The PDK used here is ASAP7 with modified .lib files: the timing, capacitance and power values were changed, while the .lef, .gds and wire RC files are unchanged. All results below are for the modified .lib, and differ from what the original PDK gives.

===== src/rtl/hs32_ahb_sram_pkg.sv =====
// Shared types for the HS32 AHB-lite SRAM bridge: bus constants, FSM states, strobe decode.
package hs32_ahb_sram_pkg;

    localparam logic [1:0] HTRANS_IDLE   = 2'b00;
    localparam logic [1:0] HTRANS_NONSEQ = 2'b10;
    localparam logic       HRESP_OKAY    = 1'b0;
    localparam logic       HRESP_ERROR   = 1'b1;

    localparam int unsigned WCNT_W = 4;

    typedef enum logic [2:0] {
        ST_IDLE,
        ST_DATA,
        ST_RAW,
        ST_ERR1,
        ST_ERR2
    } state_e;

    // Attributes of an accepted transfer that live on into its data phase
    typedef struct packed {
        logic       write;
        logic [3:0] strb;
    } xfer_attr_t;

    // Little-endian byte lane strobes for a transfer of the given size
    function automatic logic [3:0] byte_strobe(input logic [2:0] size, input logic [1:0] addr_lo);
        logic [3:0] strb;
        case (size)
            3'd0:    strb = 4'(4'b0001 << addr_lo);
            3'd1:    strb = 4'(4'b0011 << addr_lo);
            3'd2:    strb = 4'hF;
            default: strb = 4'h0;
        endcase
        return strb;
    endfunction

endpackage


===== src/rtl/hs32_ahb_sram.sv =====
// AHB-lite slave bridging the HS32 data bus onto one single-port synchronous SRAM.
module hs32_ahb_sram
    import hs32_ahb_sram_pkg::*;
#(
    parameter int unsigned ADDR_W = 10,
    parameter logic [31:0] BASE   = 32'h0,
    parameter int unsigned WAIT   = 0
) (
    input  logic              clk,
    input  logic              reset,
    input  logic              HSEL_i,
    input  logic [31:0]       HADDR_i,
    input  logic              HWRITE_i,
    input  logic [2:0]        HSIZE_i,
    input  logic [1:0]        HTRANS_i,
    input  logic [31:0]       HWDATA_i,
    input  logic              HREADY_i,
    output logic              HREADYOUT_o,
    output logic              HRESP_o,
    output logic [31:0]       HRDATA_o,
    output logic              mem_en_o,
    output logic [3:0]        mem_we_o,
    output logic [ADDR_W-1:0] mem_addr_o,
    output logic [31:0]       mem_wdata_o,
    input  logic [31:0]       mem_rdata_i
);

    localparam int unsigned       OFF_W     = ADDR_W + 2;
    localparam logic [32:0]       WIN_BYTES = 33'(4) << ADDR_W;
    localparam logic [WCNT_W-1:0] WAIT_CNT  = WCNT_W'(WAIT);

    state_e              state_q, state_d;
    logic [WCNT_W-1:0]   cnt_q, cnt_d;
    logic [ADDR_W-1:0]   waddr_q, waddr_d;
    xfer_attr_t          attr_q, attr_d;
    logic                rd_vld_q, rd_vld_d;
    logic [31:0]         rdata_q, rdata_d;

    logic [31:0]         offset_c;
    logic                illegal_c;
    logic                complete_c;
    logic                commit_c;
    logic                accept_c;
    logic                rd_now_c;
    logic                raw_c;

    // Address-phase decode and data-phase status
    always_comb begin
        offset_c   = HADDR_i - BASE;
        illegal_c  = (HSIZE_i > 3'd2)
                   | ((HSIZE_i == 3'd2) & (HADDR_i[1:0] != 2'b00))
                   | ((HSIZE_i == 3'd1) & HADDR_i[0])
                   | ({1'b0, offset_c} >= WIN_BYTES);
        complete_c = (state_q == ST_IDLE) | (state_q == ST_ERR2)
                   | ((state_q == ST_DATA) & (cnt_q == '0));
        commit_c   = (state_q == ST_DATA) & (cnt_q == '0) & attr_q.write;
        accept_c   = complete_c & HSEL_i & HTRANS_i[1] & HREADY_i;
        rd_now_c   = accept_c & ~illegal_c & ~HWRITE_i & ~commit_c;
        raw_c      = (state_q == ST_RAW);
    end

    // SRAM port: write commit, deferred read, or read issued at accept (mutually exclusive)
    always_comb begin
        mem_en_o    = 1'b0;
        mem_we_o    = 4'h0;
        mem_addr_o  = '0;
        mem_wdata_o = '0;
        if (!reset) begin
            if (commit_c) begin
                mem_en_o    = 1'b1;
                mem_we_o    = attr_q.strb;
                mem_addr_o  = waddr_q;
                mem_wdata_o = HWDATA_i;
            end else if (raw_c) begin
                mem_en_o    = 1'b1;
                mem_addr_o  = waddr_q;
            end else if (rd_now_c) begin
                mem_en_o    = 1'b1;
                mem_addr_o  = offset_c[OFF_W-1:2];
            end
        end
    end

    // Bus response: ready/error from state, read data straight from SRAM right after a strobe
    always_comb begin
        HREADYOUT_o = reset | complete_c;
        HRESP_o     = (~reset & ((state_q == ST_ERR1) | (state_q == ST_ERR2))) ? HRESP_ERROR : HRESP_OKAY;
        HRDATA_o    = reset ? 32'h0 : (rd_vld_q ? mem_rdata_i : rdata_q);
    end

    // Next-state logic: data-phase sequencing, then any new accept overrides
    always_comb begin
        state_d  = state_q;
        cnt_d    = cnt_q;
        waddr_d  = waddr_q;
        attr_d   = attr_q;
        rd_vld_d = raw_c | rd_now_c;
        rdata_d  = rd_vld_q ? mem_rdata_i : rdata_q;

        case (state_q)
            ST_DATA: begin
                if (cnt_q != '0) cnt_d   = cnt_q - WCNT_W'(1);
                else             state_d = ST_IDLE;
            end
            ST_RAW: begin
                state_d = ST_DATA;
                cnt_d   = WAIT_CNT;
            end
            ST_ERR1: state_d = ST_ERR2;
            ST_ERR2: state_d = ST_IDLE;
            default: state_d = ST_IDLE;
        endcase

        if (accept_c) begin
            waddr_d = offset_c[OFF_W-1:2];
            attr_d  = '{write: HWRITE_i, strb: byte_strobe(HSIZE_i, HADDR_i[1:0])};
            if (illegal_c) begin
                state_d = ST_ERR1;
            end else if (!HWRITE_i && commit_c) begin
                state_d = ST_RAW;
            end else begin
                state_d = ST_DATA;
                cnt_d   = WAIT_CNT;
            end
        end
    end

    // State and data registers with synchronous reset
    always_ff @(posedge clk) begin
        if (reset) begin
            state_q  <= ST_IDLE;
            cnt_q    <= '0;
            waddr_q  <= '0;
            attr_q   <= '0;
            rd_vld_q <= 1'b0;
            rdata_q  <= '0;
        end else begin
            state_q  <= state_d;
            cnt_q    <= cnt_d;
            waddr_q  <= waddr_d;
            attr_q   <= attr_d;
            rd_vld_q <= rd_vld_d;
            rdata_q  <= rdata_d;
        end
    end

endmodule


===== config.mk =====
export PLATFORM = asap7
export DESIGN_NAME = hs32_ahb_sram
export DESIGN_NICKNAME = d
export VERILOG_FILES = /design/src/rtl/hs32_ahb_sram_pkg.sv /design/src/rtl/hs32_ahb_sram.sv
export SDC_FILE = /design/constraint.sdc
export NUM_CORES = 1
export LEC_CHECK = 0
export ABC_CLOCK_PERIOD_IN_PS = 783
export BUFFER_PORTS_ARGS = -buffer_cell BUFx4_ASAP7_75t_R
export CAP_MARGIN = 25
export CORE_MARGIN = 1.2
export CORE_UTILIZATION = 39
export CORNER = WC
export CTS_BUF_LIST = BUFx16f_ASAP7_75t_R
export DETAILED_ROUTE_END_ITERATION = 8
export GPL_ROUTABILITY_DRIVEN = 0
export HOLD_SLACK_MARGIN = 2.0
export PLACE_DENSITY_LB_ADDON = 0.25
export SYNTH_ARGS = -nofsm -noshare
export SYNTH_HDL_FRONTEND = slang
export SYNTH_SLANG_ARGS = --single-unit
export WC_NLDM_LIB_FILES = /design/modified/asap7sc7p5t_AO_RVT_SS_nldm_211120.lib /design/modified/asap7sc7p5t_INVBUF_RVT_SS_nldm_220122.lib /design/modified/asap7sc7p5t_OA_RVT_SS_nldm_211120.lib /design/modified/asap7sc7p5t_SIMPLE_RVT_SS_nldm_211120.lib /design/modified/asap7sc7p5t_SEQ_RVT_SS_nldm_220123.lib

===== constraint.sdc =====
# times in ps, capacitances in fF
create_clock -name clk -period 783 [get_ports clk]
set_input_delay 156.6 -clock clk [delete_from_list [all_inputs] [get_ports clk]]
set_output_delay 156.6 -clock clk [all_outputs]
set_load 0.5 [all_outputs]

===== asap7_excerpts/config.mk =====
# Some lines of asap7/config.mk
# The design's config.mk overrides what is set with ?=.
export DONT_USE_CELLS          = *x1p*_ASAP7* *xp*_ASAP7*
export DONT_USE_CELLS          += SDF* ICG*
export IO_PLACER_H             ?= M4
export IO_PLACER_V             ?= M5
export PLACE_DENSITY ?= 0.60
export MIN_ROUTING_LAYER       ?= M2
export MIN_CLK_ROUTING_LAYER   ?= M4
export MAX_ROUTING_LAYER       ?= M7

===== asap7_excerpts/tech.lef =====
# Some lines of asap7/lef/asap7_tech_1x_201209.lef
LAYER M2
  TYPE ROUTING ;
  DIRECTION HORIZONTAL ;
  WIDTH 0.018 ;
  PITCH 0.045 0.036 ;
END M2
LAYER M3
  TYPE ROUTING ;
  DIRECTION VERTICAL ;
  PITCH 0.036 ;
  WIDTH 0.018 ;
END M3
LAYER M4
  TYPE ROUTING ;
  DIRECTION HORIZONTAL ;
  PITCH 0.048 ;
  WIDTH 0.024 ;
END M4
LAYER M5
  TYPE ROUTING ;
  DIRECTION VERTICAL ;
  PITCH 0.048 ;
  WIDTH 0.024 ;
END M5
LAYER M6
  TYPE ROUTING ;
  DIRECTION HORIZONTAL ;
  PITCH 0.064 ;
  WIDTH 0.032 ;
END M6
LAYER M7
  TYPE ROUTING ;
  DIRECTION VERTICAL ;
  PITCH 0.064 ;
  WIDTH 0.032 ;
  TYPE ROUTING ;
  DIRECTION VERTICAL ;
END M7
# Some lines of asap7/lef/asap7sc7p5t_28_R_1x_220121a.lef
SITE asap7sc7p5t
  CLASS CORE ;
  SIZE 0.054 BY 0.270 ;
END asap7sc7p5t

===== asap7_excerpts/setRC.tcl =====
# Some lines of asap7/setRC.tcl
# Resistance in kohm and capacitance in fF, per um of wire. Final timing uses extracted values instead.
set_layer_rc -layer M2 -resistance 4.62311E-02 -capacitance 1.84542E-01
set_layer_rc -layer M3 -resistance 3.63251E-02 -capacitance 1.53955E-01
set_layer_rc -layer M4 -resistance 2.03083E-02 -capacitance 1.89434E-01
set_layer_rc -layer M5 -resistance 1.93005E-02 -capacitance 1.71593E-01
set_layer_rc -layer M6 -resistance 1.18619E-02 -capacitance 1.76146E-01
set_layer_rc -layer M7 -resistance 1.25311E-02 -capacitance 1.47030E-01
set_wire_rc -signal -resistance 3.23151E-02 -capacitance 1.73323E-01
set_wire_rc -clock -resistance 5.13971E-02 -capacitance 1.44549E-01

===== asap7_excerpts/modified/cells.lib =====
/* modified .lib: these are not the original PDK's values */
/* Excerpt of the modified library that the flow read. Cells: for some kinds of gate, the type with
   the most instances after synthesis of the first run. It also covers part of the worst setup path
   after layout of the first run. Delay tables are given for some arcs of that path, cut to the rows
   and columns near its slews and loads. The other tables are samples, cut to their first index
   points. Units and nominal conditions, the same in each file, are given once. Other cells,
   attributes and tables are omitted. */
/* /design/modified/asap7sc7p5t_AO_RVT_SS_nldm_211120.lib (modified) */
library (asap7sc7p5t_AO_RVT_SS_nldm_211120) {
  delay_model : table_lookup;
  capacitive_load_unit (1,ff);
  leakage_power_unit : "1pW";
  time_unit : "1ps";
  voltage_unit : "1V";
  input_threshold_pct_fall : 50;
  input_threshold_pct_rise : 50;
  nom_voltage : 0.63;
  output_threshold_pct_fall : 50;
  output_threshold_pct_rise : 50;
  slew_lower_threshold_pct_fall : 10;
  slew_lower_threshold_pct_rise : 10;
  slew_upper_threshold_pct_fall : 90;
  slew_upper_threshold_pct_rise : 90;
  lu_table_template (delay_template_7x7_x1) {
    variable_1 : input_net_transition;
    variable_2 : total_output_net_capacitance;
  }
  cell (AO21x1_ASAP7_75t_R) {
    area : 0.08748;
    leakage_power () {
      value : 2935.85;
    }
    pin (Y) {
      direction : output;
      function : "(A1 * A2) + (B)";
      timing () {
        related_pin : "A2";
        timing_sense : positive_unate;
        timing_type : combinational;
        cell_rise (delay_template_7x7_x1) {
          index_1 ("80, 160");
          index_2 ("0.72, 1.44, 2.88");
          values ( \
            "58.3943, 65.7847, 79.3075", \
            "73.3409, 80.9636, 94.5605" \
          );
        }
      }
    }
    pin (A1) {
      direction : input;
      capacitance : 0.509361;
    }
    pin (A2) {
      direction : input;
      capacitance : 0.522969;
    }
    pin (B) {
      direction : input;
      capacitance : 0.52385;
    }
  }
}
/* /design/modified/asap7sc7p5t_INVBUF_RVT_SS_nldm_220122.lib (modified) */
library (asap7sc7p5t_INVBUF_RVT_SS_nldm_211120) {
  lu_table_template (delay_template_7x7_x1) {
    variable_1 : input_net_transition;
    variable_2 : total_output_net_capacitance;
  }
  power_lut_template (power_template_7x7_x1) {
    variable_1 : input_transition_time;
    variable_2 : total_output_net_capacitance;
  }
  cell (BUFx2_ASAP7_75t_R) {
    area : 0.0729;
    leakage_power () {
      value : 2093.35;
    }
    pin (Y) {
      direction : output;
      function : "A";
      internal_power () {
        related_pin : "A";
        rise_power (power_template_7x7_x1) {
          index_1 ("5, 10, 20");
          index_2 ("1.44, 2.88, 5.76");
          values ( \
            "0.202662, 0.211893, 0.219117", \
            "0.199861, 0.208782, 0.216083", \
            "0.193696, 0.201256, 0.208964" \
          );
        }
      }
    }
    pin (A) {
      direction : input;
      capacitance : 0.460915;
    }
  }
  cell (BUFx4_ASAP7_75t_R) {
    area : 0.10206;
    pin (Y) {
      direction : output;
      function : "A";
      timing () {
        related_pin : "A";
        timing_sense : positive_unate;
        timing_type : combinational;
        cell_fall (delay_template_7x7_x1) {
          index_1 ("5, 10, 20");
          index_2 ("2.88, 5.76");
          values ( \
            "53.6679, 61.1634", \
            "55.8216, 63.3137", \
            "60.5455, 68.0512" \
          );
        }
      }
    }
    pin (A) {
      direction : input;
      capacitance : 0.46536;
    }
  }
  cell (INVx1_ASAP7_75t_R) {
    area : 0.04374;
    leakage_power () {
      value : 1343.6;
    }
    pin (Y) {
      direction : output;
      function : "!A";
      timing () {
        related_pin : "A";
        timing_sense : negative_unate;
        timing_type : combinational;
        cell_rise (delay_template_7x7_x1) {
          index_1 ("5, 10");
          index_2 ("0.72, 1.44");
          values ( \
            "10.1348, 14.9158", \
            "11.9396, 16.7536" \
          );
        }
      }
    }
    pin (A) {
      direction : input;
      capacitance : 0.572978;
    }
  }
}
/* /design/modified/asap7sc7p5t_OA_RVT_SS_nldm_211120.lib (modified) */
library (asap7sc7p5t_OA_RVT_SS_nldm_211120) {
  lu_table_template (delay_template_7x7_x1) {
    variable_1 : input_net_transition;
    variable_2 : total_output_net_capacitance;
  }
  power_lut_template (power_template_7x7_x1) {
    variable_1 : input_transition_time;
    variable_2 : total_output_net_capacitance;
  }
  cell (OA211x2_ASAP7_75t_R) {
    area : 0.11664;
    leakage_power () {
      value : 3030.37;
    }
    pin (Y) {
      direction : output;
      function : "(A1 * B * C) + (A2 * B * C)";
      timing () {
        related_pin : "A1";
        timing_sense : positive_unate;
        timing_type : combinational;
        cell_rise (delay_template_7x7_x1) {
          index_1 ("5, 10, 20");
          index_2 ("1.44, 2.88");
          values ( \
            "54.8592, 64.3197", \
            "56.871, 66.3084", \
            "61.1649, 70.6298" \
          );
        }
      }
      internal_power () {
        related_pin : "C";
        when : "(!A1 * A2 * B)";
        rise_power (power_template_7x7_x1) {
          index_1 ("5, 10, 20");
          index_2 ("1.44, 2.88");
          values ( \
            "0.210538, 0.216055", \
            "0.209548, 0.215081", \
            "0.207805, 0.213778" \
          );
        }
      }
    }
    pin (A1) {
      direction : input;
      capacitance : 0.330338;
    }
    pin (A2) {
      direction : input;
      capacitance : 0.351424;
    }
    pin (B) {
      direction : input;
      capacitance : 0.266408;
    }
    pin (C) {
      direction : input;
      capacitance : 0.273864;
    }
  }
}
/* /design/modified/asap7sc7p5t_SIMPLE_RVT_SS_nldm_211120.lib (modified) */
library (asap7sc7p5t_SIMPLE_RVT_SS_nldm_211120) {
  lu_table_template (delay_template_7x7_x1) {
    variable_1 : input_net_transition;
    variable_2 : total_output_net_capacitance;
  }
  cell (AND3x1_ASAP7_75t_R) {
    area : 0.08748;
    leakage_power () {
      value : 1522.88;
    }
    pin (Y) {
      direction : output;
      function : "(A * B * C)";
      timing () {
        related_pin : "A";
        timing_sense : positive_unate;
        timing_type : combinational;
        cell_rise (delay_template_7x7_x1) {
          index_1 ("5, 10");
          index_2 ("0.72, 1.44");
          values ( \
            "31.3921, 37.1028", \
            "32.5771, 38.2541" \
          );
        }
      }
    }
    pin (A) {
      direction : input;
      capacitance : 0.559641;
    }
    pin (B) {
      direction : input;
      capacitance : 0.521356;
    }
    pin (C) {
      direction : input;
      capacitance : 0.52055;
    }
  }
  cell (NAND2x1_ASAP7_75t_R) {
    area : 0.08748;
    leakage_power () {
      value : 1264.68;
    }
    pin (Y) {
      direction : output;
      function : "(!A) + (!B)";
      timing () {
        related_pin : "A";
        timing_sense : negative_unate;
        timing_type : combinational;
        cell_rise (delay_template_7x7_x1) {
          index_1 ("5, 10, 20");
          index_2 ("0.72, 1.44");
          values ( \
            "16.7568, 22.0701", \
            "18.5974, 23.9564", \
            "22.5576, 27.8841" \
          );
        }
      }
    }
    pin (A) {
      direction : input;
      capacitance : 0.721421;
    }
    pin (B) {
      direction : input;
      capacitance : 0.721066;
    }
  }
  cell (NOR2x1_ASAP7_75t_R) {
    area : 0.08748;
    leakage_power () {
      value : 2055.85;
    }
    pin (Y) {
      direction : output;
      function : "(!A * !B)";
    }
    pin (A) {
      direction : input;
      capacitance : 0.940205;
    }
    pin (B) {
      direction : input;
      capacitance : 0.955654;
    }
  }
  cell (NOR3x1_ASAP7_75t_R) {
    area : 0.16038;
    pin (Y) {
      direction : output;
      function : "(!A * !B * !C)";
      timing () {
        related_pin : "A";
        timing_sense : negative_unate;
        timing_type : combinational;
        cell_rise (delay_template_7x7_x1) {
          index_1 ("20, 40, 80, 160");
          index_2 ("2.88, 5.76, 11.52");
          values ( \
            "31.8136, 50.4361, 87.2315", \
            "37.4939, 56.0092, 92.7643", \
            "46.7036, 67.671, 104.355", \
            "57.5713, 84.49, 127.703" \
          );
        }
      }
    }
    pin (A) {
      direction : input;
      capacitance : 1.23665;
    }
    pin (B) {
      direction : input;
      capacitance : 1.19875;
    }
    pin (C) {
      direction : input;
      capacitance : 1.15363;
    }
  }
  cell (OR3x1_ASAP7_75t_R) {
    area : 0.08748;
    leakage_power () {
      value : 1165.69;
    }
    pin (Y) {
      direction : output;
      function : "(A) + (B) + (C)";
    }
    pin (A) {
      direction : input;
      capacitance : 0.494261;
    }
    pin (B) {
      direction : input;
      capacitance : 0.459813;
    }
    pin (C) {
      direction : input;
      capacitance : 0.460282;
    }
  }
  cell (OR4x1_ASAP7_75t_R) {
    area : 0.10206;
    pin (Y) {
      direction : output;
      function : "(A) + (B) + (C) + (D)";
      timing () {
        related_pin : "A";
        timing_sense : positive_unate;
        timing_type : combinational;
        cell_fall (delay_template_7x7_x1) {
          index_1 ("10, 20, 40, 80");
          index_2 ("1.44, 2.88, 5.76, 11.52");
          values ( \
            "66.0988, 77.8127, 97.1904, 131.534", \
            "68.0615, 79.7848, 99.2129, 133.482", \
            "73.6982, 85.3984, 104.797, 139.106", \
            "85.505, 97.3921, 116.84, 151.218" \
          );
        }
      }
      timing () {
        related_pin : "D";
        timing_sense : positive_unate;
        timing_type : combinational;
        cell_fall (delay_template_7x7_x1) {
          index_1 ("20, 40");
          index_2 ("0.72, 1.44, 2.88");
          values ( \
            "69.2578, 76.5866, 88.2969", \
            "72.9545, 80.2918, 91.993" \
          );
        }
      }
    }
    pin (A) {
      direction : input;
      capacitance : 0.498589;
    }
    pin (B) {
      direction : input;
      capacitance : 0.458892;
    }
    pin (C) {
      direction : input;
      capacitance : 0.455268;
    }
    pin (D) {
      direction : input;
      capacitance : 0.472451;
    }
  }
}
/* /design/modified/asap7sc7p5t_SEQ_RVT_SS_nldm_220123.lib (modified) */
library (asap7sc7p5t_SEQ_RVT_SS_nldm_220123) {
  lu_table_template (delay_template_7x7) {
    variable_1 : input_net_transition;
    variable_2 : total_output_net_capacitance;
  }
  power_lut_template (passive_power_template_7x1) {
    variable_1 : input_transition_time;
  }
  cell (DFFHQNx1_ASAP7_75t_R) {
    area : 0.2916;
    leakage_power () {
      value : 4848.29;
    }
    pin (QN) {
      direction : output;
      function : "IQN";
      timing () {
        related_pin : "CLK";
        timing_sense : non_unate;
        timing_type : rising_edge;
        cell_rise (delay_template_7x7) {
          index_1 ("5, 10, 20");
          index_2 ("0.72, 1.44");
          values ( \
            "60.6263, 67.3505", \
            "62.2164, 68.9361", \
            "65.455, 72.1704" \
          );
        }
      }
    }
    pin (CLK) {
      direction : input;
      capacitance : 0.415373;
      internal_power () {
        when : "(!D * !QN)";
        fall_power (passive_power_template_7x1) {
          index_1 ("5, 10");
          values ( \
            "0.586693, 0.583959" \
          );
        }
      }
    }
    pin (D) {
      direction : input;
      capacitance : 0.487995;
    }
    ff (IQN,IQNN) {
      clocked_on : "CLK";
      next_state : "!D";
    }
  }
}

# results with the modified .lib
**Yosys cells after proc, flatten, opt, wreduce, memory -nomap -nowiden**

Index checks and enable logic that the tools add are counted.

- Register bits: 55
- Bits of input ports: 106
- Output and inout bits: 81

- Add/sub/neg operators: 1
- Order comparisons: 2
- Eq/ne operators: 7
- Shifts and indexed selects: 2
- Mux-type cells: 26
- Bitwise logic cells: 23
- Reductions and logical operators: 7

Operators with widths:

| cell | number |
|---|---|
| $mux 32 | 4 |
| $mux 10 | 4 |
| $ge 32x13->1 const B | 1 |
| $mux 4 | 6 |
| $pmux 4 s3 | 1 |
| $and 1x1->1 | 11 |
| $eq 3x2->1 const B | 3 |
| $pmux 3 s3 | 1 |
| $or 1x1->1 | 8 |
| $pmux 4 s2 | 1 |
| $eq 3x1->1 const B | 2 |
| $logic_not 3->1 | 2 |
| $mux 3 | 2 |
| $mux 1 | 5 |
| $logic_not 4->1 | 1 |
| $mux 2 | 2 |
| $not 1->1 | 4 |
| $reduce_bool 4->1 | 1 |
| $shl 1x2->4 const A | 1 |
| $shl 2x2->4 const A | 1 |
| $sub 4x1->4 const B | 1 |
| $eq 3x3->1 const B | 1 |
| $gt 3x2->1 const B | 1 |
| $ne 3x3->1 const B | 1 |
| 3 further kinds | 3 |

**Longest topological paths before layout**

Gate-level depths: netlist of the first run.

- Depth in word-level cells: 13
- Depth in mapped cells: 8
- Mapped depth without buffers: 5

**Worst setup path after synthesis of the first run**

OpenSTA, ideal clock, no wires.

- Kind: input-to-output
- From: in HADDR_i[18]
- To: out mem_en_o
- Data arrival time: 514.3 ps
- Setup slack: 112.1 ps
- Stages: 5
- Buffers on the path: 0
- Cells stage by stage: OR4x1 OR5x1 OR4x1 OR4x2 AOI21x1

- Longest elaborated chain between the ends: 10

Ends and longest elaborated chain:

| item | RTL line | text |
|---|---|---|
| start: declaration | hs32_ahb_sram.sv:12 | `input logic [31:0] HADDR_i,` |
| $ge 32x13->1 | hs32_ahb_sram.sv:53 | `\| ({1'b0, offset_c} >= WIN_BYTES);` |
| $or 1x1->1 | hs32_ahb_sram.sv:53 |  |
| $not 1->1 | hs32_ahb_sram.sv:58 | `rd_now_c = accept_c & ~illegal_c & ~HWRITE_i & ~commit_c;` |
| $and 1x1->1 (3 in series) | hs32_ahb_sram.sv:58 |  |
| $mux 1 | hs32_ahb_sram.sv:77 | `end else if (rd_now_c) begin` |
| $mux 1 | hs32_ahb_sram.sv:74 | `end else if (raw_c) begin` |
| $mux 1 | hs32_ahb_sram.sv:69 | `if (commit_c) begin` |
| $mux 1 | hs32_ahb_sram.sv:68 | `if (!reset) begin` |
| end: declaration | hs32_ahb_sram.sv:21 | `output logic mem_en_o,` |

Every way passes these cells.

**Worst setup path in the final report of the first run**

- From: in HADDR_i[18]
- To: out mem_addr_o[7]

- Longest elaborated chain between the ends: 10

Ends and longest elaborated chain:

| item | RTL line | text |
|---|---|---|
| $ge 32x13->1 | hs32_ahb_sram.sv:53 |  |
| $or 1x1->1 | hs32_ahb_sram.sv:53 |  |
| $not 1->1 | hs32_ahb_sram.sv:58 |  |
| $and 1x1->1 (3 in series) | hs32_ahb_sram.sv:58 |  |
| $mux 10 | hs32_ahb_sram.sv:77 |  |
| $mux 10 | hs32_ahb_sram.sv:74 |  |
| $mux 10 | hs32_ahb_sram.sv:69 |  |
| $mux 10 | hs32_ahb_sram.sv:68 |  |
| end: declaration | hs32_ahb_sram.sv:23 | `output logic [ADDR_W-1:0] mem_addr_o,` |

Every way passes these cells.

**Cells and area after synthesis of the first run, for the excerpt's cell types**

Instances and area:

| library cell | number | area (µm²) |
|---|---|---|
| BUFx2 | 68 | 4.957 |
| DFFHQNx1 | 55 | 16.038 |
| NAND2x1 | 49 | 4.287 |
| OA211x2 | 46 | 5.365 |
| AND3x1 | 40 | 3.499 |
| NOR2x1 | 20 | 1.750 |
| AO21x1 | 19 | 1.662 |
| INVx1 | 12 | 0.525 |
| OR3x1 | 9 | 0.787 |
| OR4x1 | 8 | 0.816 |
| NOR3x1 | 1 | 0.160 |
| other types (16) | 36 | 3.995 |
| all cells | 363 | 43.842 |

**Cell delays on the worst setup path of the routed design of the first run**

Extracted parasitics: loads include the wires, and delays are computed at the effective capacitance, not at the whole load.

- Kind: input-to-output
- Arrival at the input port: 156.6 ps

Arcs:

| library cell | timing arc | edge in and out | wire delay to the input (ps) | slew at the input (ps) | fanout | load (fF) | arc delay (ps) | arrival at the output (ps) |
|---|---|---|---|---|---|---|---|---|
| BUFx4 | A -> Y | fall -> fall | 0.1 | 0.2 | 1 | 0.63 | 45.7 | 202.4 |
| OR4x1 | D -> Y | fall -> fall | 0.1 | 20.2 | 1 | 0.63 | 68.4 | 270.8 |
| OR5x1 | E -> Y | fall -> fall | 0.0 | 24.3 | 1 | 0.63 | 85.2 | 356.1 |
| OR4x1 | A -> Y | fall -> fall | 0.1 | 28.5 | 3 | 2.91 | 82.2 | 438.3 |
| NOR3x1 | A -> Y | fall -> rise | 0.5 | 52.7 | 10 | 6.53 | 64.0 | 502.8 |
| AO21x1 | A2 -> Y | rise -> rise | 0.4 | 109.6 | 1 | 0.70 | 63.7 | 566.9 |
| BUFx4 | A -> Y | rise -> rise | 0.1 | 27.0 | 1 | 1.10 | 51.1 | 618.1 |

- Data arrival time: 618.2 ps
- Required time: 626.4 ps
- Setup slack: 8.2 ps

# results with the modified .lib
==> flow_metrics.tcl, run 1 <==
set metrics [dict create \
    synth_cells 363 \
    antenna_cells 0 \
    yosysTopAreaCell "DFFHQNx1" \
    end_kind "output port" \
    avgViaCountPerCell 6.401 \
    ios 187 \
    io_buffer_count 185 \
    cts_buffers 5 \
    placed_cells 560 \
    final_nets 598 \
    critPathTopFamily "simple AND/OR/NAND/NOR gates" \
    finClkSkew_ps 4.687 \
    cts_max_level 2 \
    postPlaceCellArea_sq_um 60.49 \
    rsz0062_at_grt "true" \
    synth_ff_type "DFFHQNx1" \
    r2r-end "waddr_q[2]" \
    cts_tree "built" \
    worstMarginPinSlew_ps 254.1 \
    status "completed" \
    cts_max_path_buffers 2 \
    p_leak_nw 1300 \
    r2r-start "state_q[2]" \
    crit_slowest_cell "OR5x1" \
    whs_endpoint "cnt_q[2]" \
    grt_use_total_pct 7.732 \
    fmax_mhz 1291 \
    layout_min_cycle_time_ps 774.8 \
    grt-ovfl-total 0 \
    powerDensity_nw_per_um2 3104 \
    fin_cells 568 \
    peakVddDrop_uv 1837 \
    cp.required_ps 626 \
    path_clk_slew_ps 22 \
    min-delay-start "cnt_q[3]" \
    netlist-cell-type-count 27 \
    path_buf_inv 2 \
    drt_wl_total_um 1103 \
    grt_max_degree 36 \
    crit_arrival_ps 618 \
    crit_chain "BUFx4, OR4x1, OR5x1, OR4x1, NOR3x1, AO21x1, BUFx4" \
    yosysWarnings 1 \
    area_growth_pct 42.10 \
    setup_ws_ps 8.168 \
    hold_class "register to register" \
    place_hpwl_um 900.6 \
    grt_pass1_wl_um 1708 \
    dr.pass1.iters 4 \
    drcViolationCount 0 \
    grt_pass1_vias 3569 \
    die_h_um 13.00 \
    ys_seq_elements 55 \
    finalMaxSlewViolations 0 \
    slew_headroom_pct 20.60 \
    yosysSeqAreaShare_pct 36.58 \
    regArea_sq_um 16.05 \
    finalSetupViolations 0 \
    cts.sinks 55 \
    crit_type "input port to output port" \
    crit_path_start_kind "input port" \
    reg2regPathDepth 6 \
    cp_slowest_stage_delay_ps 85 \
    num_vias 3636 \
    finalCritPeriodShare_pct 98.96 \
    start_util_pct 40.58 \
    drive_gt1_share_pct 53.66 \
    avgSynthCellArea_sq_um 0.1208 \
    dr.first_iter.drc_count 101 \
    ff2ff_setup_slack_ps 266 \
    antenna_left 0 \
    ys_top_cells_by_area "DFFHQNx1 (37%), OA211x2 (12%), BUFx2 (11%), NAND2x1 (9.8%), AND3x1 (8.0%)" \
    min_path_cells 2 \
    fillCellCount 603 \
    synth_nets 469 \
    crit_fanout 10 \
    maxCapViolCount 0 \
    syn_area_sq_um 43.84 \
    yosys.area.top_type_share_pct 36.58 \
    die_w_um 13.00 \
    clk_latency_ps 78 \
    place_ws_ps -17.60 \
    multi_input_area_sq_um 21.87 \
    cts_root_buffer "BUFx16f" \
    final_area_sq_um 62.30 \
    yosysMostFrequentCell "BUFx2" \
    dieArea_sq_um 169.1 \
    wire_per_inst_um 1.942 \
    total_power_mw 0.1934 \
    synth_common_cells "BUFx2 (68), DFFHQNx1 (55), NAND2x1 (49), OA211x2 (46), AND3x1 (40)" \
    coreArea_sq_um 108.0 \
    row_count 38 \
    fin_util_pct 57.67 \
    hold_viol_final 0 \
    ys_async_sr_fraction_pct 0 \
]
## sequential cells by signal, indices dropped and copies added, names as in the netlist
name      flops
rdata_q      32
rd_vld_q      1
attr_q        5
waddr_q      10
state_q       3
cnt_q         4
## cells by family (layout without fill, tap and decap cells)
group,Yosys count,in the layout,synth area share (%)
and+or+nand+nor,146,146,30.40
buffers and inverters,85,214,13.57
AOI/OAI and AO/OA,77,77,19.45
DFF,55,55,36.58
## what timing repair did
| action | CTS | global route |
|---|---|---|
| hold buffers | 0 | 0 |
| setup endpoints to repair | 11 | 10 |
| gates resized for setup | 0 | 0 |
| pin swaps | 1 | 0 |
| setup buffers | 1 | 0 |
## per-layer routing
layer  up-vias  routed length, um  global-route usage [%]
M7           -                  0                       0
M6           0                  0                       0
M5           0                 66                   3.093
M4          85                138                   3.956
M3         244                478                   14.19
M2        1834                420                   16.84
M1        1473                  -                       -
## cell usage in the layout, fill, tap and decap left out, drive strengths merged, types with 4 or more instances in the layout
cell type,count
NOR2,20
OA211,46
OAI21,4
NAND2,49
OR4,9
AO21,19
AND2,6
AND3,40
OR3,9
INV,15
DFFHQN,55
BUF,199
## worst min-delay path, cell delays in order (launching register included)
cell and delay, ps:
DFFHQNx1 74, OAI22x1 26, AND3x1 24
## per-stage QoR
| stage | hold WS [ps] | setup TNS (ps) |
|---|---|---|
| 2_1_floorplan | 97.18 | 0 |
| 3_3_place_gp | 102.6 | -103.8 |
| 3_5_place_dp | 104.8 | -137.8 |
| 4_1_cts | 106.5 | 0 |
| 5_1_grt | 109.9 | -66.46 |
| 6_report | 105.9 | 0 |
## power breakdown
group | internal [mW] | switching (mW)
clock | 0.0516 | 0.0213
combinational | 0.0222 | 0.00687
sequential | 0.0888 | 0.00127
## worst max path at each step
stage / cells after the start / slack (ps) / to / from
global route: 7 / -10 / mem_addr_o[4] / HADDR_i[18]
detailed placement: 7 / -18 / mem_addr_o[4] / HADDR_i[18]
finish: 7 / 8 / mem_addr_o[7] / HADDR_i[18]
floorplan: 5 / 112 / mem_en_o / HADDR_i[18]
global placement: 7 / -15 / mem_addr_o[4] / HADDR_i[18]
CTS: 7 / 3 / mem_addr_o[4] / HADDR_i[18]
## cell type report
class | instances | share of cell area [%]
clock inverters | 2 | 0.1872
inverters | 13 | 0.9595
flip-flops and latches | 55 | 25.77
well taps | 76 | 3.557
repair buffers | 194 | 31.85
clock buffers | 5 | 2.574
multi-input cells | 223 | 35.10
No activity file was read; power rests on OpenSTA's default activity.
==> run 2: changes to the inputs <==
--- a/config.mk
+++ b/config.mk
@@ -5,7 +5,7 @@
 export SDC_FILE = /design/constraint.sdc
 export NUM_CORES = 1
 export LEC_CHECK = 0
-export ABC_CLOCK_PERIOD_IN_PS = 783
+export ABC_CLOCK_PERIOD_IN_PS = 630
 export BUFFER_PORTS_ARGS = -buffer_cell BUFx4_ASAP7_75t_R
 export CAP_MARGIN = 25
 export CORE_MARGIN = 1.2
==> constraint.sdc (replaced) <==
# times in ps, capacitances in fF
create_clock -name clk -period 630 [get_ports clk]
set_input_delay 126 -clock clk [delete_from_list [all_inputs] [get_ports clk]]
set_output_delay 126 -clock clk [all_outputs]
set_load 0.5 [all_outputs]
# results with the modified .lib
==> run 2 against run 1 <==
Flip-flop and latch count unchanged. Largest cell class unchanged. Highest routed layer unchanged. The flow now finishes with violations (negative setup slack). Clock skew about the same. Via count grew 2.0%.
==> flow_metrics.tcl, run 2 (synthesis results as in run 1) <==
set metrics [dict create \
    grt_max_degree 36 \
    hold_viol_final 0 \
    cts_tree "built" \
    swShare_pct 15.99 \
    setup_ws_ps -47.11 \
    fmax_mhz 1477 \
    crit_path_start_kind "input port" \
    avgViaCountPerCell 6.331 \
    clkPwrFrac_pct 38.3 \
    wire_per_inst_um 1.944 \
    antenna_cells 0 \
    intPower_mw 0.2049 \
    path_clk_slew_ps 24 \
    violations "negative setup slack" \
    worstMarginPinSlew_ps 137.5 \
    drive_gt1_share_pct 56.27 \
    layout_min_cycle_time_ps 677.1 \
    fin_util_pct 60.26 \
    end_kind "output port" \
    cp_slowest_stage_delay_ps 88 \
    top_register "rdata_q" \
    rsz0062_at_grt "true" \
    io_buffer_count 185 \
    largest_reg_flops 32 \
    grt_pass1_wl_um 1747 \
    timing.critical_path.mode_cell "AO21x1" \
    row_count 38 \
    powerDensity_nw_per_um2 3772 \
    placed_cells 570 \
    clk_latency_ps 78 \
    p_leak_nw 1367 \
    layout_commonest_cell "BUFx4" \
    ios 187 \
    dieArea_sq_um 169.1 \
    cts_max_level 2 \
    num_vias 3710 \
    power_switching_mw 0.03926 \
    area_growth_pct 48.49 \
    finalSetupViolations 11 \
    fin_cells 586 \
    wl_m4_um 137 \
    final_nets 615 \
    peakVddDrop_uv 2492 \
    antenna_left 0 \
    grt_use_total_pct 7.867 \
    slew_headroom_pct 57.04 \
    top_regs "rdata_q x32, waddr_q x10, attr_q x5" \
    cp.required_ps 504 \
    finalCritPeriodShare_pct 107.5 \
    crit_chain "BUFx4, OR4x1, AO21x1, OR4x2, BUFx6f, NOR3x2, AO21x1, BUFx4f" \
    cts.sinks 55 \
    hold_class "input port to register" \
    place_ws_ps -99.67 \
    drcViolationCount 0 \
    cts_hold_buf 0 \
    crit_type "input port to output port" \
    layout_common_cells "BUFx4 (161), DFFHQNx1 (54), NAND2x1 (49)" \
    die_h_um 13.00 \
    coreArea_sq_um 108.0 \
    path_buf_inv 3 \
    drt_wl_total_um 1139 \
    start_util_pct 40.58 \
    finalMaxSlewViolations 0 \
    status "complete, but fails checks" \
    critPathTopFamily "simple AND/OR/NAND/NOR gates" \
    dr.pass1.iters 4 \
    crit_slowest_cell "OR4x2" \
    crit_fanout 5 \
    cts_root_buffer "BUFx16f" \
    finClkSkew_ps 4.691 \
    drt-m2-wl_um 431 \
    die_w_um 13.00 \
    crit_arrival_ps 551 \
    cts_buffers 5 \
    maxCapViolCount 0 \
    power.share.combinational_pct 16.0 \
    fin_setup_tns_ps -439.1 \
    grt-ovfl-total 0 \
    dr.first_iter.drc_count 113 \
    wl_m3_um 493 \
    grt_pass1_vias 3677 \
    place_hpwl_um 913.2 \
    cts_max_path_buffers 2 \
    p_seq_share_pct 45.6 \
]
[run 2: metrics by stage]
step	instance area (sq um)	hold WS, ps	total power [mW]
after floorplan	43.84	97.18	0.1322
after global placement	61.43	103.1	0.1537
after detailed placement	61.43	105.0	0.1541
after CTS	64.31	99.12	0.2464
after global routing	65.10	102.1	0.2507
final	65.10	99.64	0.2456
[run 2: final cells by class]
cell class	instances	area [sq um]
fill	568	42.94
multi-input combinational	224	22.51
timing repair buffer	210	21.88
sequential	55	16.05
tap	76	2.216
clock buffer	5	1.604
inverter	13	0.5978
clock inverter	3	0.2333
[run 2: repair_timing]
item                       in CTS  in global routing
pin swaps                      13                  8
setup endpoints to repair      11                 11
setup buffers                   3                  4
hold endpoints to repair        0                  0
gates cloned                    0                  1
resized for setup              29                  5
[run 2: final timing paths]
path / start / to / slack (ps) / cells after the start
worst min register to register: cnt_q[3] / cnt_q[2] / 103 / 2
worst max-delay path: HADDR_i[16] / mem_addr_o[7] / -47 / 8
worst max register to register: cnt_q[2] / cnt_q[3] / 134 / 6
worst min-delay path: reset / rd_vld_q / 100 / 2
[run 2: power by group through the flow]
stage / Clock, mW / Sequential, mW / Combinational (mW)
after floorplan: 0 / 0.115 / 0.0169
after global placement: 0 / 0.116 / 0.0381
after detailed placement: 0 / 0.116 / 0.0384
after CTS: 0.0952 / 0.112 / 0.0391
after global routing: 0.0978 / 0.112 / 0.0409
final: 0.0942 / 0.112 / 0.0394
[run 2: layer usage]
metal  track usage, %  up-vias  part of all wire, %
M5              3.829        0                  6.7
M6                  0        0                    0
M7                  0        -                    0
M3              14.43      254                   43
M1                  -     1508                    -
M2              16.91     1862                   38
M4              3.646       86                   12
[run 2: worst reg2reg max path, stage by stage, from the launching register on]
cell      delay [ps]
DFFHQNx1          79
NAND3x1           41
OR5x1             66
AO21x2            62
BUFx3             90
OR2x4             81
AND5x1            59
==> run 3: changes to the inputs <==
--- a/config.mk
+++ b/config.mk
@@ -5,7 +5,7 @@
 export SDC_FILE = /design/constraint.sdc
 export NUM_CORES = 1
 export LEC_CHECK = 0
-export ABC_CLOCK_PERIOD_IN_PS = 630
+export ABC_CLOCK_PERIOD_IN_PS = 870
 export BUFFER_PORTS_ARGS = -buffer_cell BUFx4_ASAP7_75t_R
 export CAP_MARGIN = 25
 export CORE_MARGIN = 1.2
==> constraint.sdc (replaced) <==
# times in ps, capacitances in fF
create_clock -name clk -period 870 [get_ports clk]
set_input_delay 174 -clock clk [delete_from_list [all_inputs] [get_ports clk]]
set_output_delay 174 -clock clk [all_outputs]
set_load 0.5 [all_outputs]
# results with the modified .lib
==> run 3 against run 2 <==
The flow now finishes without violations. Clock power decreased by 30%. Cell count decreased by 3.9%. Worst hold slack improved by 5.5 ps. Core utilization decreased by 3.1 points. Flip-flop and latch count unchanged. Combinational power decreased by 32%. Largest power group unchanged.
==> flow_metrics.tcl, run 3 (synthesis results as in run 1) <==
set metrics [dict create \
    cts_max_level 2 \
    hold_viol_final 0 \
    dieArea_sq_um 169.1 \
    fin_setup_tns_ps 0 \
    drive_gt1_share_pct 53.18 \
    antenna_cells 0 \
    worstMarginPinSlew_ps 246.5 \
    largest_reg_flops 32 \
    layout_common_cells "BUFx4 (185), DFFHQNx1 (54), NAND2x1 (49)" \
    cts_resized 0 \
    top_register "rdata_q" \
    cp.required_ps 696 \
    drt-m2-wl_um 418 \
    status "completed" \
    crit_type "input port to output port" \
    finClkSkew_ps 4.741 \
    crit_chain "BUFx4, OR4x1, OR5x1, OR4x1, NOR3x1, AO21x1, BUFx4" \
    path_clk_slew_ps 21 \
    dr.pass1.iters 4 \
    end_kind "output port" \
    finalSetupViolations 0 \
    coreArea_sq_um 108.0 \
    ios 187 \
    top_regs "rdata_q x32, waddr_q x10, attr_q x5" \
    rsz0062_at_grt "false" \
    grt_max_degree 88 \
    powerDensity_nw_per_um2 2813 \
    drt_wl_total_um 1100 \
    fin_util_pct 57.15 \
    peakVddDrop_uv 1759 \
    slew_headroom_pct 22.98 \
    cts_buffers 5 \
    area_growth_pct 40.84 \
    total_power_mw 0.1737 \
    antenna_left 0 \
    clk_latency_ps 78 \
    maxCapViolCount 0 \
    layout_commonest_cell "BUFx4" \
    crit_path_start_kind "input port" \
    die_h_um 13.00 \
    dr.first_iter.drc_count 85 \
    postCtsSetupRepairBufs 0 \
    grt-ovfl-total 0 \
    cts_root_buffer "BUFx16f" \
    avgViaCountPerCell 6.533 \
    hold-worst-slack_ps 105.1 \
    cts_hold_buf 0 \
    drcViolationCount 0 \
    fmax_mhz 1197 \
    grt_pass1_wl_um 1684 \
    crit_fanout 10 \
    cts_max_path_buffers 2 \
    path_buf_inv 2 \
    row_count 38 \
    die_w_um 13.00 \
    wl_m4_um 144 \
    critPathTopFamily "simple AND/OR/NAND/NOR gates" \
    hold_class "register to register" \
    wl_m3_um 466 \
    final_nets 593 \
    io_buffer_count 185 \
    cts_tree "built" \
    grt_use_total_pct 7.584 \
    place_hpwl_um 867.4 \
    wire_per_inst_um 1.954 \
    finalMaxSlewViolations 0 \
    layout_min_cycle_time_ps 835.5 \
    cts.sinks 55 \
    crit_arrival_ps 661 \
    crit_slowest_cell "OR4x1" \
    p_leak_nw 1286 \
    num_vias 3678 \
    cp_slowest_stage_delay_ps 99 \
    grt_pass1_vias 3518 \
    finalCritPeriodShare_pct 96.03 \
    start_util_pct 40.58 \
]
## run 3: cell types whose count changed in the layout (fill, tap and decap cells not counted), moves of 2 or more
cell	change
BUFx3	-16
BUFx4	+24
BUFx4f	-20
BUFx6f	-9
NOR3x2	-2
## run 3: metrics by stage
step / cells / worst slack [ps] / instance area [sq um]
6_report: 563 / 34.52 / 61.75
5_1_grt: 563 / 16.06 / 61.75
4_1_cts: 563 / 33.21 / 61.75
3_5_place_dp: 556 / 34.74 / 60.03
3_3_place_gp: 556 / 35.53 / 60.03
2_1_floorplan: 363 / 164.3 / 43.84
## run 3: final cells by class
class	count	area, sq um
fillers	557	46.29
clock buffers	5	1.604
clock inverters	2	0.1166
multi-input cells	223	21.87
inverters	13	0.5978
repair buffers	189	19.29
flip-flops and latches	55	16.05
well taps	76	2.216
## run 3: worst reg2reg max path, stage by stage, from the launching register on
cell and delay [ps]:
DFFHQNx1 104, INVx2 34, OR5x1 97, AO21x2 72, BUFx3 82, OR2x4 85
AND5x1 38
## run 3: final timing paths
check              start             to  slack, ps  cells past startpoint
max          HADDR_i[18]  mem_addr_o[4]         35                      7
min reg2reg     cnt_q[3]       cnt_q[3]        105                      2
min             cnt_q[3]       cnt_q[3]        105                      2
max reg2reg   state_q[1]       cnt_q[3]        351                      6
## run 3: where the power goes
| group | switching (mW) | internal (mW) |
|---|---|---|
| sequential | 0.00122 | 0.0799 |
| combinational | 0.00605 | 0.0197 |
| clock | 0.0191 | 0.0464 |
## run 3: layer usage
layer	GRT usage [%]	part of all wire (%)
M3	13.65	42
M4	4.194	13
M2	16.39	38
M5	3.265	6.5
M7	0	0
M6	0	0
